### config.mk
export PLATFORM = asap7
export DESIGN_NAME = dmem_arbiter_flat
export DESIGN_NICKNAME = d
export VERILOG_FILES = /design/src/rtl/dmem_arbiter_if.sv /design/src/rtl/dmem_arbiter.sv /design/src/flat_wrapper.sv
export SDC_FILE = /design/constraint.sdc
export NUM_CORES = 1
export LEC_CHECK = 0
export BUFFER_PORTS_ARGS = -buffer_cell BUFx4_ASAP7_75t_R
export CAP_MARGIN = 25
export CORE_ASPECT_RATIO = 1.2
export CORE_UTILIZATION = 53
export CORNER = BC
export DETAILED_ROUTE_END_ITERATION = 8
export PLACE_DENSITY = 0.84
export SLEW_MARGIN = 30
export SYNTH_ARGS = -nofsm -noshare
export SYNTH_HDL_FRONTEND = slang
export SYNTH_SLANG_ARGS = --single-unit
### constraint.sdc
# times in ps, capacitances in fF
create_clock -name Clk -period 240 [get_ports Clk]
set_clock_uncertainty 5 [all_clocks]
set_input_delay 24 -clock Clk [delete_from_list [all_inputs] [get_ports Clk]]
set_output_delay 24 -clock Clk [all_outputs]
set_load 1 [all_outputs]
### src/rtl/dmem_arbiter_if.sv
// Bundle of both master ports (A: CPU, B: DMA/debug) and the shared 32x8 memory pins.
interface dmem_arbiter_if #(
    parameter int ADDR_W = 5,
    parameter int DATA_W = 8
);
    logic              a_req;
    logic              a_we;
    logic              a_lock;
    logic [ADDR_W-1:0] a_addr;
    logic [DATA_W-1:0] a_wdata;
    logic              a_gnt;
    logic              a_rvalid;
    logic [DATA_W-1:0] a_rdata;

    logic              b_req;
    logic              b_we;
    logic              b_lock;
    logic [ADDR_W-1:0] b_addr;
    logic [DATA_W-1:0] b_wdata;
    logic              b_gnt;
    logic              b_rvalid;
    logic [DATA_W-1:0] b_rdata;

    logic              mem_en;
    logic [ADDR_W-1:0] mem_addr;
    logic [DATA_W-1:0] mem_wdata;
    logic [DATA_W-1:0] mem_rdata;

    // Arbiter side: takes requests from both masters, drives the memory pins.
    modport slave (
        input  a_req, a_we, a_lock, a_addr, a_wdata,
        output a_gnt, a_rvalid, a_rdata,
        input  b_req, b_we, b_lock, b_addr, b_wdata,
        output b_gnt, b_rvalid, b_rdata,
        output mem_en, mem_addr, mem_wdata,
        input  mem_rdata
    );

    // Environment side: masters and memory.
    modport master (
        output a_req, a_we, a_lock, a_addr, a_wdata,
        input  a_gnt, a_rvalid, a_rdata,
        output b_req, b_we, b_lock, b_addr, b_wdata,
        input  b_gnt, b_rvalid, b_rdata,
        input  mem_en, mem_addr, mem_wdata,
        output mem_rdata
    );
endinterface

### src/rtl/dmem_arbiter.sv
// Round-robin two-port arbiter for the shared data memory, with lock for atomic RMW.
// One access is issued per cycle; read data returns one cycle after the issue cycle.
module dmem_arbiter #(
    parameter int ADDR_W = 5,
    parameter int DATA_W = 8
) (
    input  logic           Clk,
    input  logic           Reset,
    dmem_arbiter_if.slave  bus
);
    typedef enum logic [1:0] {IDLE, OWN_A, OWN_B} owner_t;

    owner_t            owner;
    logic              last_gnt_b;   // 1 = B granted last, so A is preferred on a tie
    logic              issue_valid;
    logic              issue_port;   // 0 = A, 1 = B
    logic              arb_free;
    logic              sel_a;
    logic              sel_b;
    logic              sel_we;
    logic [ADDR_W-1:0] sel_addr;
    logic [DATA_W-1:0] sel_wdata;

    // Grant selection; a lock owner that drops both req and lock releases in the same
    // cycle, so the other port may be granted immediately.
    always_comb begin
        arb_free = (owner == IDLE)
                 || (owner == OWN_A && !bus.a_req && !bus.a_lock)
                 || (owner == OWN_B && !bus.b_req && !bus.b_lock);
        sel_a = 1'b0;
        sel_b = 1'b0;
        if (arb_free) begin
            if (bus.a_req && bus.b_req) begin
                sel_a = last_gnt_b;
                sel_b = !last_gnt_b;
            end else begin
                sel_a = bus.a_req;
                sel_b = bus.b_req;
            end
        end else if (owner == OWN_A) begin
            sel_a = bus.a_req;
        end else begin
            sel_b = bus.b_req;
        end
        bus.a_gnt = sel_a;
        bus.b_gnt = sel_b;
        sel_we    = sel_b ? bus.b_we    : bus.a_we;
        sel_addr  = sel_b ? bus.b_addr  : bus.a_addr;
        sel_wdata = sel_b ? bus.b_wdata : bus.a_wdata;
    end

    // Owner FSM and round-robin pointer.
    always_ff @(posedge Clk or negedge Reset) begin
        if (!Reset) begin
            owner      <= IDLE;
            last_gnt_b <= 1'b1;
        end else if (sel_a) begin
            owner      <= bus.a_lock ? OWN_A : IDLE;
            last_gnt_b <= 1'b0;
        end else if (sel_b) begin
            owner      <= bus.b_lock ? OWN_B : IDLE;
            last_gnt_b <= 1'b1;
        end else if (arb_free) begin
            owner      <= IDLE;
        end
    end

    // Issue stage registers the granted command; completion stage captures read data.
    always_ff @(posedge Clk or negedge Reset) begin
        if (!Reset) begin
            issue_valid   <= 1'b0;
            issue_port    <= 1'b0;
            bus.mem_en    <= 1'b0;
            bus.mem_addr  <= '0;
            bus.mem_wdata <= '0;
            bus.a_rvalid  <= 1'b0;
            bus.a_rdata   <= '0;
            bus.b_rvalid  <= 1'b0;
            bus.b_rdata   <= '0;
        end else begin
            if (sel_a || sel_b) begin
                issue_valid   <= 1'b1;
                issue_port    <= sel_b;
                bus.mem_en    <= sel_we;
                bus.mem_addr  <= sel_addr;
                bus.mem_wdata <= sel_wdata;
            end else begin
                issue_valid   <= 1'b0;
                bus.mem_en    <= 1'b0;
            end

            bus.a_rvalid <= issue_valid && !bus.mem_en && !issue_port;
            bus.b_rvalid <= issue_valid && !bus.mem_en &&  issue_port;
            if (issue_valid && !bus.mem_en && !issue_port)
                bus.a_rdata <= bus.mem_rdata;
            if (issue_valid && !bus.mem_en && issue_port)
                bus.b_rdata <= bus.mem_rdata;
        end
    end
endmodule

### src/flat_wrapper.sv
// flat-port wrapper written by rule: the top's interface ports become plain ports
module dmem_arbiter_flat 
#(
    parameter int ADDR_W = 5,
    parameter int DATA_W = 8
)
  (Clk, Reset, bus_a_req, bus_a_we, bus_a_lock, bus_a_addr, bus_a_wdata, bus_a_gnt, bus_a_rvalid, bus_a_rdata, bus_b_req, bus_b_we, bus_b_lock, bus_b_addr, bus_b_wdata, bus_b_gnt, bus_b_rvalid, bus_b_rdata, bus_mem_en, bus_mem_addr, bus_mem_wdata, bus_mem_rdata);
  dmem_arbiter_if #(.ADDR_W(ADDR_W), .DATA_W(DATA_W)) bus_i ();
  input  logic Clk;
  input  logic Reset;
  input wire logic [$bits(bus_i.a_req)-1:0] bus_a_req;
  input wire logic [$bits(bus_i.a_we)-1:0] bus_a_we;
  input wire logic [$bits(bus_i.a_lock)-1:0] bus_a_lock;
  input wire logic [$bits(bus_i.a_addr)-1:0] bus_a_addr;
  input wire logic [$bits(bus_i.a_wdata)-1:0] bus_a_wdata;
  output wire logic [$bits(bus_i.a_gnt)-1:0] bus_a_gnt;
  output wire logic [$bits(bus_i.a_rvalid)-1:0] bus_a_rvalid;
  output wire logic [$bits(bus_i.a_rdata)-1:0] bus_a_rdata;
  input wire logic [$bits(bus_i.b_req)-1:0] bus_b_req;
  input wire logic [$bits(bus_i.b_we)-1:0] bus_b_we;
  input wire logic [$bits(bus_i.b_lock)-1:0] bus_b_lock;
  input wire logic [$bits(bus_i.b_addr)-1:0] bus_b_addr;
  input wire logic [$bits(bus_i.b_wdata)-1:0] bus_b_wdata;
  output wire logic [$bits(bus_i.b_gnt)-1:0] bus_b_gnt;
  output wire logic [$bits(bus_i.b_rvalid)-1:0] bus_b_rvalid;
  output wire logic [$bits(bus_i.b_rdata)-1:0] bus_b_rdata;
  output wire logic [$bits(bus_i.mem_en)-1:0] bus_mem_en;
  output wire logic [$bits(bus_i.mem_addr)-1:0] bus_mem_addr;
  output wire logic [$bits(bus_i.mem_wdata)-1:0] bus_mem_wdata;
  input wire logic [$bits(bus_i.mem_rdata)-1:0] bus_mem_rdata;
  assign bus_i.a_req = bus_a_req;
  assign bus_i.a_we = bus_a_we;
  assign bus_i.a_lock = bus_a_lock;
  assign bus_i.a_addr = bus_a_addr;
  assign bus_i.a_wdata = bus_a_wdata;
  assign bus_a_gnt = bus_i.a_gnt;
  assign bus_a_rvalid = bus_i.a_rvalid;
  assign bus_a_rdata = bus_i.a_rdata;
  assign bus_i.b_req = bus_b_req;
  assign bus_i.b_we = bus_b_we;
  assign bus_i.b_lock = bus_b_lock;
  assign bus_i.b_addr = bus_b_addr;
  assign bus_i.b_wdata = bus_b_wdata;
  assign bus_b_gnt = bus_i.b_gnt;
  assign bus_b_rvalid = bus_i.b_rvalid;
  assign bus_b_rdata = bus_i.b_rdata;
  assign bus_mem_en = bus_i.mem_en;
  assign bus_mem_addr = bus_i.mem_addr;
  assign bus_mem_wdata = bus_i.mem_wdata;
  assign bus_i.mem_rdata = bus_mem_rdata;
  dmem_arbiter #(.ADDR_W(ADDR_W), .DATA_W(DATA_W)) u_core (.Clk(Clk), .Reset(Reset), .bus(bus_i));
endmodule
After elaboration in Yosys (flattened, before gate mapping)
Cells that the tools add are included.
W data, S select, Z words.
Word-level totals
  flip-flop bits (word level): 37
  output and inout port bits: 34
  input port bits: 42
  logic and storage cells: 52
Cells by class
  muxes and demuxes: 18
  reductions and logical operators: 21
  eq/ne operators: 2
Operators by type and width (number)
  $mux W1: 12
  $logic_and A1 B1 Y1: 8
  $mux W2: 4
  $mux W8: 1
  $logic_not A1 Y1: 7
  $mux W5: 1
  $logic_or A1 B1 Y1: 3
  $reduce_bool A3 Y1: 1
  $eq A2 B1 Y1 const B: 1
  $eq A2 B2 Y1 const B: 1
  $logic_not A2 Y1: 1
  $reduce_bool A2 Y1: 1

Depth between registers and ports, before layout
Gate-level depths: netlist of run 1.
  word-level depth: 8
  gate-level depth with buffers: 6
  mapped depth without buffers: 5

Worst setup path before layout of run 1
OpenSTA, ideal clock, no wires.
  path kind: register -> register
  start point: register u_core.owner[0]
  end point: register u_core.bus.mem_addr[0] (netlist name)
  clock period less this slack: 185.9 ps
  setup time: 14.7 ps
  stages on the path, launching flop included: 6
  data arrival time: 166.2 ps
  data required time: 220.3 ps
  buffers on the path: 1
  path slack: 54.1 ps
  cells stage by stage: DFFASRHQNx1 -> INVx2 -> OA21x2 -> BUFx3 -> OA31x2 -> OA31x2
Between the ends
  cells in the longest elaborated chain, start to end: 7
  elaborated cells on any way between the ends: 15
  classes of those cells: 2 x eq/ne; 5 x mux; 8 x reduce/logical
RTL lines
  start, declared: line dmem_arbiter.sv:13  | owner_t owner;
  start signal, assigned: line dmem_arbiter.sv:58  | owner <= bus.a_lock ? OWN_A : IDLE;
  start signal, assigned: line dmem_arbiter.sv:61  | owner <= bus.b_lock ? OWN_B : IDLE;
  $eq A2 B1 Y1: line dmem_arbiter.sv:28, dmem_arbiter.sv:40
  $logic_and A1 B1 Y1 (2 in a row): line dmem_arbiter.sv:28  | || (owner == OWN_A && !bus.a_req && !bus.a_lock)
  $logic_or A1 B1 Y1: line dmem_arbiter.sv:28
  $logic_or A1 B1 Y1: line dmem_arbiter.sv:29  | || (owner == OWN_B && !bus.b_req && !bus.b_lock);
  $mux W1: line dmem_arbiter.sv:32  | if (arb_free) begin
  $mux W5 or $logic_or A1 B1 Y1 (tied branches): line dmem_arbiter.sv:48, dmem_arbiter.sv:81
Parallel ways exist; a longest one is shown, timed or not.
A chain may end at the register's enable or synchronous reset.

Final worst setup path of run 1
  start point: register u_core.last_gnt_b
  end point: output port bus_b_gnt
Between the ends
  cells in the longest elaborated chain, start to end: 3
RTL lines
  start, declared: line dmem_arbiter.sv:14  | logic last_gnt_b;
  start signal, assigned: line dmem_arbiter.sv:56  | last_gnt_b <= 1'b1;
  start signal, assigned: line dmem_arbiter.sv:59  | last_gnt_b <= 1'b0;
  start signal, assigned: line dmem_arbiter.sv:62  | last_gnt_b <= 1'b1;
  $logic_not A1 Y1: line dmem_arbiter.sv:35  | sel_b = !last_gnt_b;
  $mux W1: line dmem_arbiter.sv:33  | if (bus.a_req && bus.b_req) begin
  $mux W1: line dmem_arbiter.sv:32
  end, declared: line flat_wrapper.sv:24  | output wire logic [$bits(bus_i.b_gnt)-1:0] bus_b_gnt;
Every way passes these cells.

==> results.yml, run 1 <==
timing:
  setup_violations: 0
  hold_viol_final: 0
  tightest_slew_ps: 111
  fmax_mhz: 4290
  final.min_clock_period_ps: 233
  slew_viol_final: 0
  fin_crit_sh_pct: 97.1
  maxSlewHeadroom_pct: 65.4
worst_setup_path:
  reg2reg_slack_ps: 43
  r2r-end: "u_core.bus.mem_wdata[3]"
  crit_required_ps: 211
  critPathKind: "flop to output port"
  cp-end-kind: "output port"
  worstPathArrival_ps: 204
  ff2ff_path_depth: 5
  cp_slowest_cell: "DFFASRHQNx1"
  path_delay_family: "buffers and inverters"
  path_buf_inv: 3
  r2r_start: "u_core.owner[1]"
  path_max_fanout: 15
  cp_slowest_stage_delay_ps: 52
  crit_chain: "INVx1, AND3x1, AO21x2, INVx5, BUFx4"
  startpoint_type: "flop"
floorplanning:
  design.core.area_um2: 60.1
  dieWidth_um: 9.24
  ios: 76
  rows: 31
  die_y_um: 10.7
  start_util_pct: 55.5
  die_area_um2: 98.8
synth:
  yosys.area.top_type: "DFFASRHQNx1"
  ys_top_cells_by_area: "DFFASRHQNx1 (42%), OA31x2 (16%), AO211x2 (7.7%), AO21x1 (5.0%), INVx1 (5.0%)"
  synth_cell_types: 24
  syn_area_per_cell_um2: 0.161
  synth_top_cell_area_share_pct: 42.0
  syn_area_um2: 33.4
  yosysSeqAreaShare_pct: 42.0
  syn_inst: 207
  yosysWarnings: 1
  ys_ff_latch: 37
power:
  leakagePower_nw: 20.6
  ir_worst_vdd_v: 0.00486
  power_density_nw_per_um2: 24200
  power.total_mw: 1.11
cts:
  clock_latency_ps: 39
  h-tree-depth: 2
  cts-buffers-inserted: 5
  clk_pin_slew_ps: 26
  cts_root_buffer: "BUFx2"
  cts_sinks: 37
  cts_max_path_buffers: 2
  cts_tree: "built"
hold_path:
  hold_path_class: "primary input to flop"
  hp-start: "bus_a_lock"
  hold_depth: 3
  whs_endpoint: "u_core.owner[0]"
routing:
  dr.pass1.iters: 4
  postRouteAntennaNets: 0
  wl_m2_um: 237
  vias: 2398
  drt_iter0_markers: 65
  vias_per_cell: 6.07
  drt_wl_total_um: 675
  routed-wl-m3_um: 332
  drcViolationCount: 0
  wl_m4_um: 74
  wl_per_cell_um: 1.71
finish:
  fin_util_pct: 76.1
  final_cell_mix: "BUFx4 (75), INVx1 (38), DFFASRHQNx1 (37), TIEHIx1 (37), OA31x2 (24)"
  final_cells: 395
  diodes: 0
  layout.nets: 374
  drive_above_1_share_pct: 48.6
  area_growth_pct: 37.1
  layout_commonest_cell: "BUFx4"
  fillCellCount: 303
grt:
  grt_usage_pct: 9.00
  grtUsagem4_pct: 3.20
  grt_start_max_net_pins: 33
  grt_pass1_wl_mm: 1.13
  grtUsagem3_pct: 18.3
  use_m2_pct: 19.1
  grt_busiest_layer: "M2"
  grt_pass1_vias: 2381
  grt.overflow.total: 0
place:
  portBuffers: 75
  dp_hpwl_um: 511
  gp_congestion: 0.520
  dp_cells: 371
flow_run:
  maxCapViolations: 0
run_status:
  outcome: "complete, no violations"
[Yosys cell counts]
| master | n |
|---|---|
| OR4x1 | 2 |
| AO211x2 | 11 |
| AO22x1 | 1 |
| AO21x1 | 19 |
| NAND2x1 | 1 |
| AND3x1 | 4 |
| INVx2 | 3 |
| OA21x2 | 5 |
| OR3x2 | 1 |
| AO21x2 | 1 |
| BUFx2 | 11 |
| OA211x2 | 4 |
| AND4x1 | 12 |
| BUFx12f | 1 |
| BUFx3 | 2 |
| DFFASRHQNx1 | 37 |
| OA31x2 | 24 |
| OR2x2 | 1 |
| TIEHIx1 | 1 |
| NOR2x1 | 17 |
| AO31x2 | 7 |
| OR3x1 | 3 |
| INVx4 | 1 |
| INVx1 | 38 |
[flip-flops by register name, indices dropped and copies added, names as in the netlist]
register              count
u_core.bus.a_rdata        8
u_core.bus.b_rdata        8
u_core.bus.mem_wdata      8
u_core.bus.mem_addr       5
u_core.owner              2
u_core.bus.a_rvalid       1
u_core.bus.b_rvalid       1
u_core.bus.mem_en         1
u_core.issue_port         1
u_core.issue_valid        1
u_core.last_gnt_b         1
[worst reg2reg max path, delay by kind of cell, from the launching register on]
| kind | cells | stage delay [ps] |
|---|---|---|
| DFF | 1 | 57 |
| buffers and inverters | 2 | 49 |
| AOI/OAI and AO/OA | 3 | 74 |
[kinds of logic after synthesis]
logic type	count (synthesis)	share of synthesized area, %
and+or+nand+nor	41	11.4
AOI/OAI and AO/OA	72	36.9
DFF	37	42.0
buffers and inverters	56	9.48
other	1	0.131
[report_power, final]
| part | internal (mW) | switching [mW] | total, mW | leakage [nW] |
|---|---|---|---|---|
| Clock | 0.0896 | 0.0778 | 0.167 | 0.718 |
| Sequential | 0.338 | 0.0524 | 0.390 | 4.30 |
| Combinational | 0.322 | 0.228 | 0.550 | 15.6 |
[layer usage]
| metal | vias to the layer above | share of wire, % |
|---|---|---|
| M6 | 0 | 0 |
| M4 | 41 | 11 |
| M2 | 1249 | 35 |
| M1 | 931 | - |
| M5 | 0 | 4.6 |
| M3 | 177 | 49 |
| M7 | - | 0 |
[stage by stage]
step	instance area, µm²	setup WS, ps	hold WS (ps)	setup TNS, ps
after floorplan	34.9	54.1	-6.79	0
after detailed placement	43.6	32.1	31.8	0
final	45.7	6.86	4.96	0
after global routing	45.7	-0.136	3.61	-0.136
after CTS	45.6	7.87	4.27	0
after global placement	43.6	34.2	30.9	0
[layout make-up]
cell class | count | area, µm² | share of cell area, %
Clock buffer | 8 | 0.904 | 1.98
Inverter | 42 | 1.94 | 4.24
Multi-Input combinational cell | 113 | 16.1 | 35.3
Sequential cell | 37 | 14.0 | 30.7
Tap cell | 62 | 1.81 | 3.95
Tie cell | 37 | 1.62 | 3.54
Timing Repair Buffer | 96 | 9.30 | 20.3
[repair_timing]
action	4_1_cts	5_1_grt
resized for setup	0	1
hold buffers	13	0
hold endpoints to repair	53	0
setup buffers	2	1
setup endpoints to repair	1	1
[how the worst max path moves through the flow]
stage,startpoint,end,slack (ps),cells after the start
final,u_core.last_gnt_b,bus_b_gnt,7,5
after global routing,u_core.last_gnt_b,bus_b_gnt,-0.1,5
after CTS,u_core.last_gnt_b,bus_b_gnt,8,5
after detailed placement,u_core.owner[0],bus_a_gnt,32,5
after global placement,u_core.owner[0],bus_a_gnt,34,5
after floorplan,u_core.owner[0],u_core.bus.mem_addr[0],54,5
Note: power is estimated with default switching activity, not from simulation.
==> inputs of run 2 (changes only) <==
--- a/config.mk
+++ b/config.mk
@@ -8,10 +8,10 @@
 export BUFFER_PORTS_ARGS = -buffer_cell BUFx4_ASAP7_75t_R
 export CAP_MARGIN = 25
 export CORE_ASPECT_RATIO = 1.2
-export CORE_UTILIZATION = 53
+export CORE_UTILIZATION = 40
 export CORNER = BC
 export DETAILED_ROUTE_END_ITERATION = 8
-export PLACE_DENSITY = 0.84
+export PLACE_DENSITY = 0.67
 export SLEW_MARGIN = 30
 export SYNTH_ARGS = -nofsm -noshare
 export SYNTH_HDL_FRONTEND = slang
==> results.yml, run 2 (same netlist as run 1, synthesis figures left out) <==
run_status:
  outcome: "complete, no violations"
finish:
  layout.nets: 376
  diodes: 0
  drive_above_1_share_pct: 49.0
  layout_commonest_cell: "BUFx4"
  fin_util_pct: 57.2
  reg.largest.list: "u_core.bus.a_rdata: 8 flops, u_core.bus.b_rdata: 8 flops, u_core.bus.mem_wdata: 8 flops"
  area_growth_pct: 37.8
  final_cell_mix: "BUFx4 (75), INVx1 (38), DFFASRHQNx1 (37), TIEHIx1 (37), OA31x2 (24)"
floorplanning:
  die_y_um: 12.0
  start_util_pct: 41.5
  ios: 76
  die_area_um2: 124
  dieWidth_um: 10.3
  rows: 36
  design.core.area_um2: 80.3
grt:
  grt.overflow.total: 0
  grt_pass1_vias: 2413
  grt_start_max_net_pins: 38
  grt_pass1_wl_mm: 1.13
  grt_usage_pct: 6.89
routing:
  postRouteAntennaNets: 0
  drt_iter0_markers: 31
  drt_wl_total_um: 696
  vias_per_cell: 5.88
  wl_m2_um: 259
  routed-wl-m3_um: 352
  wl_per_cell_um: 1.71
  drcViolationCount: 0
  wl_m4_um: 57
  dr.pass1.iters: 3
  vias: 2394
timing:
  tns_ps: 0
  maxSlewHeadroom_pct: 64.9
  tightest_slew_ps: 112
  slew_viol_final: 0
  fmax_mhz: 4270
  hold_viol_final: 0
  rsz0062_at_grt: "false"
  fin_crit_sh_pct: 97.6
  final.min_clock_period_ps: 234
  setup_violations: 0
  whs_ps: 4.26
flow_run:
  maxCapViolations: 0
worst_setup_path:
  path_max_fanout: 15
  cp-end-kind: "output port"
  crit_chain: "INVx1, AND3x1, AO21x2, INVx4, BUFx4"
  crit_required_ps: 211
  critPathKind: "flop to output port"
  cp_slowest_stage_delay_ps: 53
  reg2reg_slack_ps: 37
  path_delay_family: "buffers and inverters"
  worstPathArrival_ps: 205
  path_buf_inv: 3
  cp_slowest_cell: "DFFASRHQNx1"
  startpoint_type: "flop"
place:
  dp_hpwl_um: 548
  gp_congestion: 0.540
  portBuffers: 75
cts:
  cts_root_buffer: "BUFx2"
  h-tree-depth: 2
  cts_sinks: 37
  cts-buffers-inserted: 5
  clock_latency_ps: 38
  clk_pin_slew_ps: 25
  cts_max_path_buffers: 2
  cts_tree: "built"
power:
  leakagePower_nw: 20.6
  power.total_mw: 1.07
  power_density_nw_per_um2: 23300
  ir_worst_vdd_v: 0.00458
hold_path:
  hold_path_class: "primary input to flop"
## run 2: final cells by class
cell class                      count  area, µm²
Multi-Input combinational cell    113       16.1
Fill cell                         429       34.3
Clock inverter                      2      0.160
Tap cell                           72       2.10
Sequential cell                    37       14.0
Clock buffer                        6      0.539
Timing Repair Buffer               98       9.48
Inverter                           42       1.92
Tie cell                           37       1.62
## run 2: metrics by stage
stage / instances / setup WS, ps / cell area (µm²)
final: 407 / 5.79 / 46.0
after global routing: 407 / 1.33 / 46.0
after CTS: 406 / 9.29 / 45.9
after detailed placement: 382 / 42.4 / 44.0
after global placement: 382 / 47.0 / 44.0
after floorplan: 243 / 54.1 / 34.9
## run 2: routing by layer
metal	GRT usage [%]	share of wire (%)	vias to the layer above
M7	0	0	-
M6	0	0	0
M5	1.92	3.9	0
M4	2.66	8.2	37
M3	14.6	51	127
M2	14.3	37	1295
M1	-	-	935
## run 2: final timing paths
check                             startpoint  cells past startpoint                       to
hold / removal                    bus_a_lock                      3          u_core.owner[0]
min in group asynchronous              Reset                      3      u_core.bus.b_rvalid
max in group asynchronous              Reset                      3        u_core.last_gnt_b
setup / recovery           u_core.last_gnt_b                      5                bus_b_gnt
setup reg to reg             u_core.owner[0]                      5  u_core.bus.mem_wdata[4]
hold reg to reg            u_core.issue_port                      2        u_core.issue_port
## run 2: power breakdown
| part | total [mW] | leakage (nW) | switching (mW) | internal, mW |
|---|---|---|---|---|
| Clock | 0.133 | 0.484 | 0.0807 | 0.0520 |
| Combinational | 0.552 | 15.8 | 0.230 | 0.323 |
| Sequential | 0.388 | 4.30 | 0.0501 | 0.338 |
## run 2: repair_timing
item / CTS / global route
resized for setup: 0 / 0
hold endpoints to repair: 53 / 11
setup endpoints to repair: 2 / 0
hold buffers: 12 / 1
setup buffers: 4 / 0
## run 2: worst reg2reg max path: stages (launching register included)
cell and delay [ps]:
DFFASRHQNx1 54, BUFx3 19, BUFx3 13, AO21x1 41, AND4x1 37, OA31x2 21
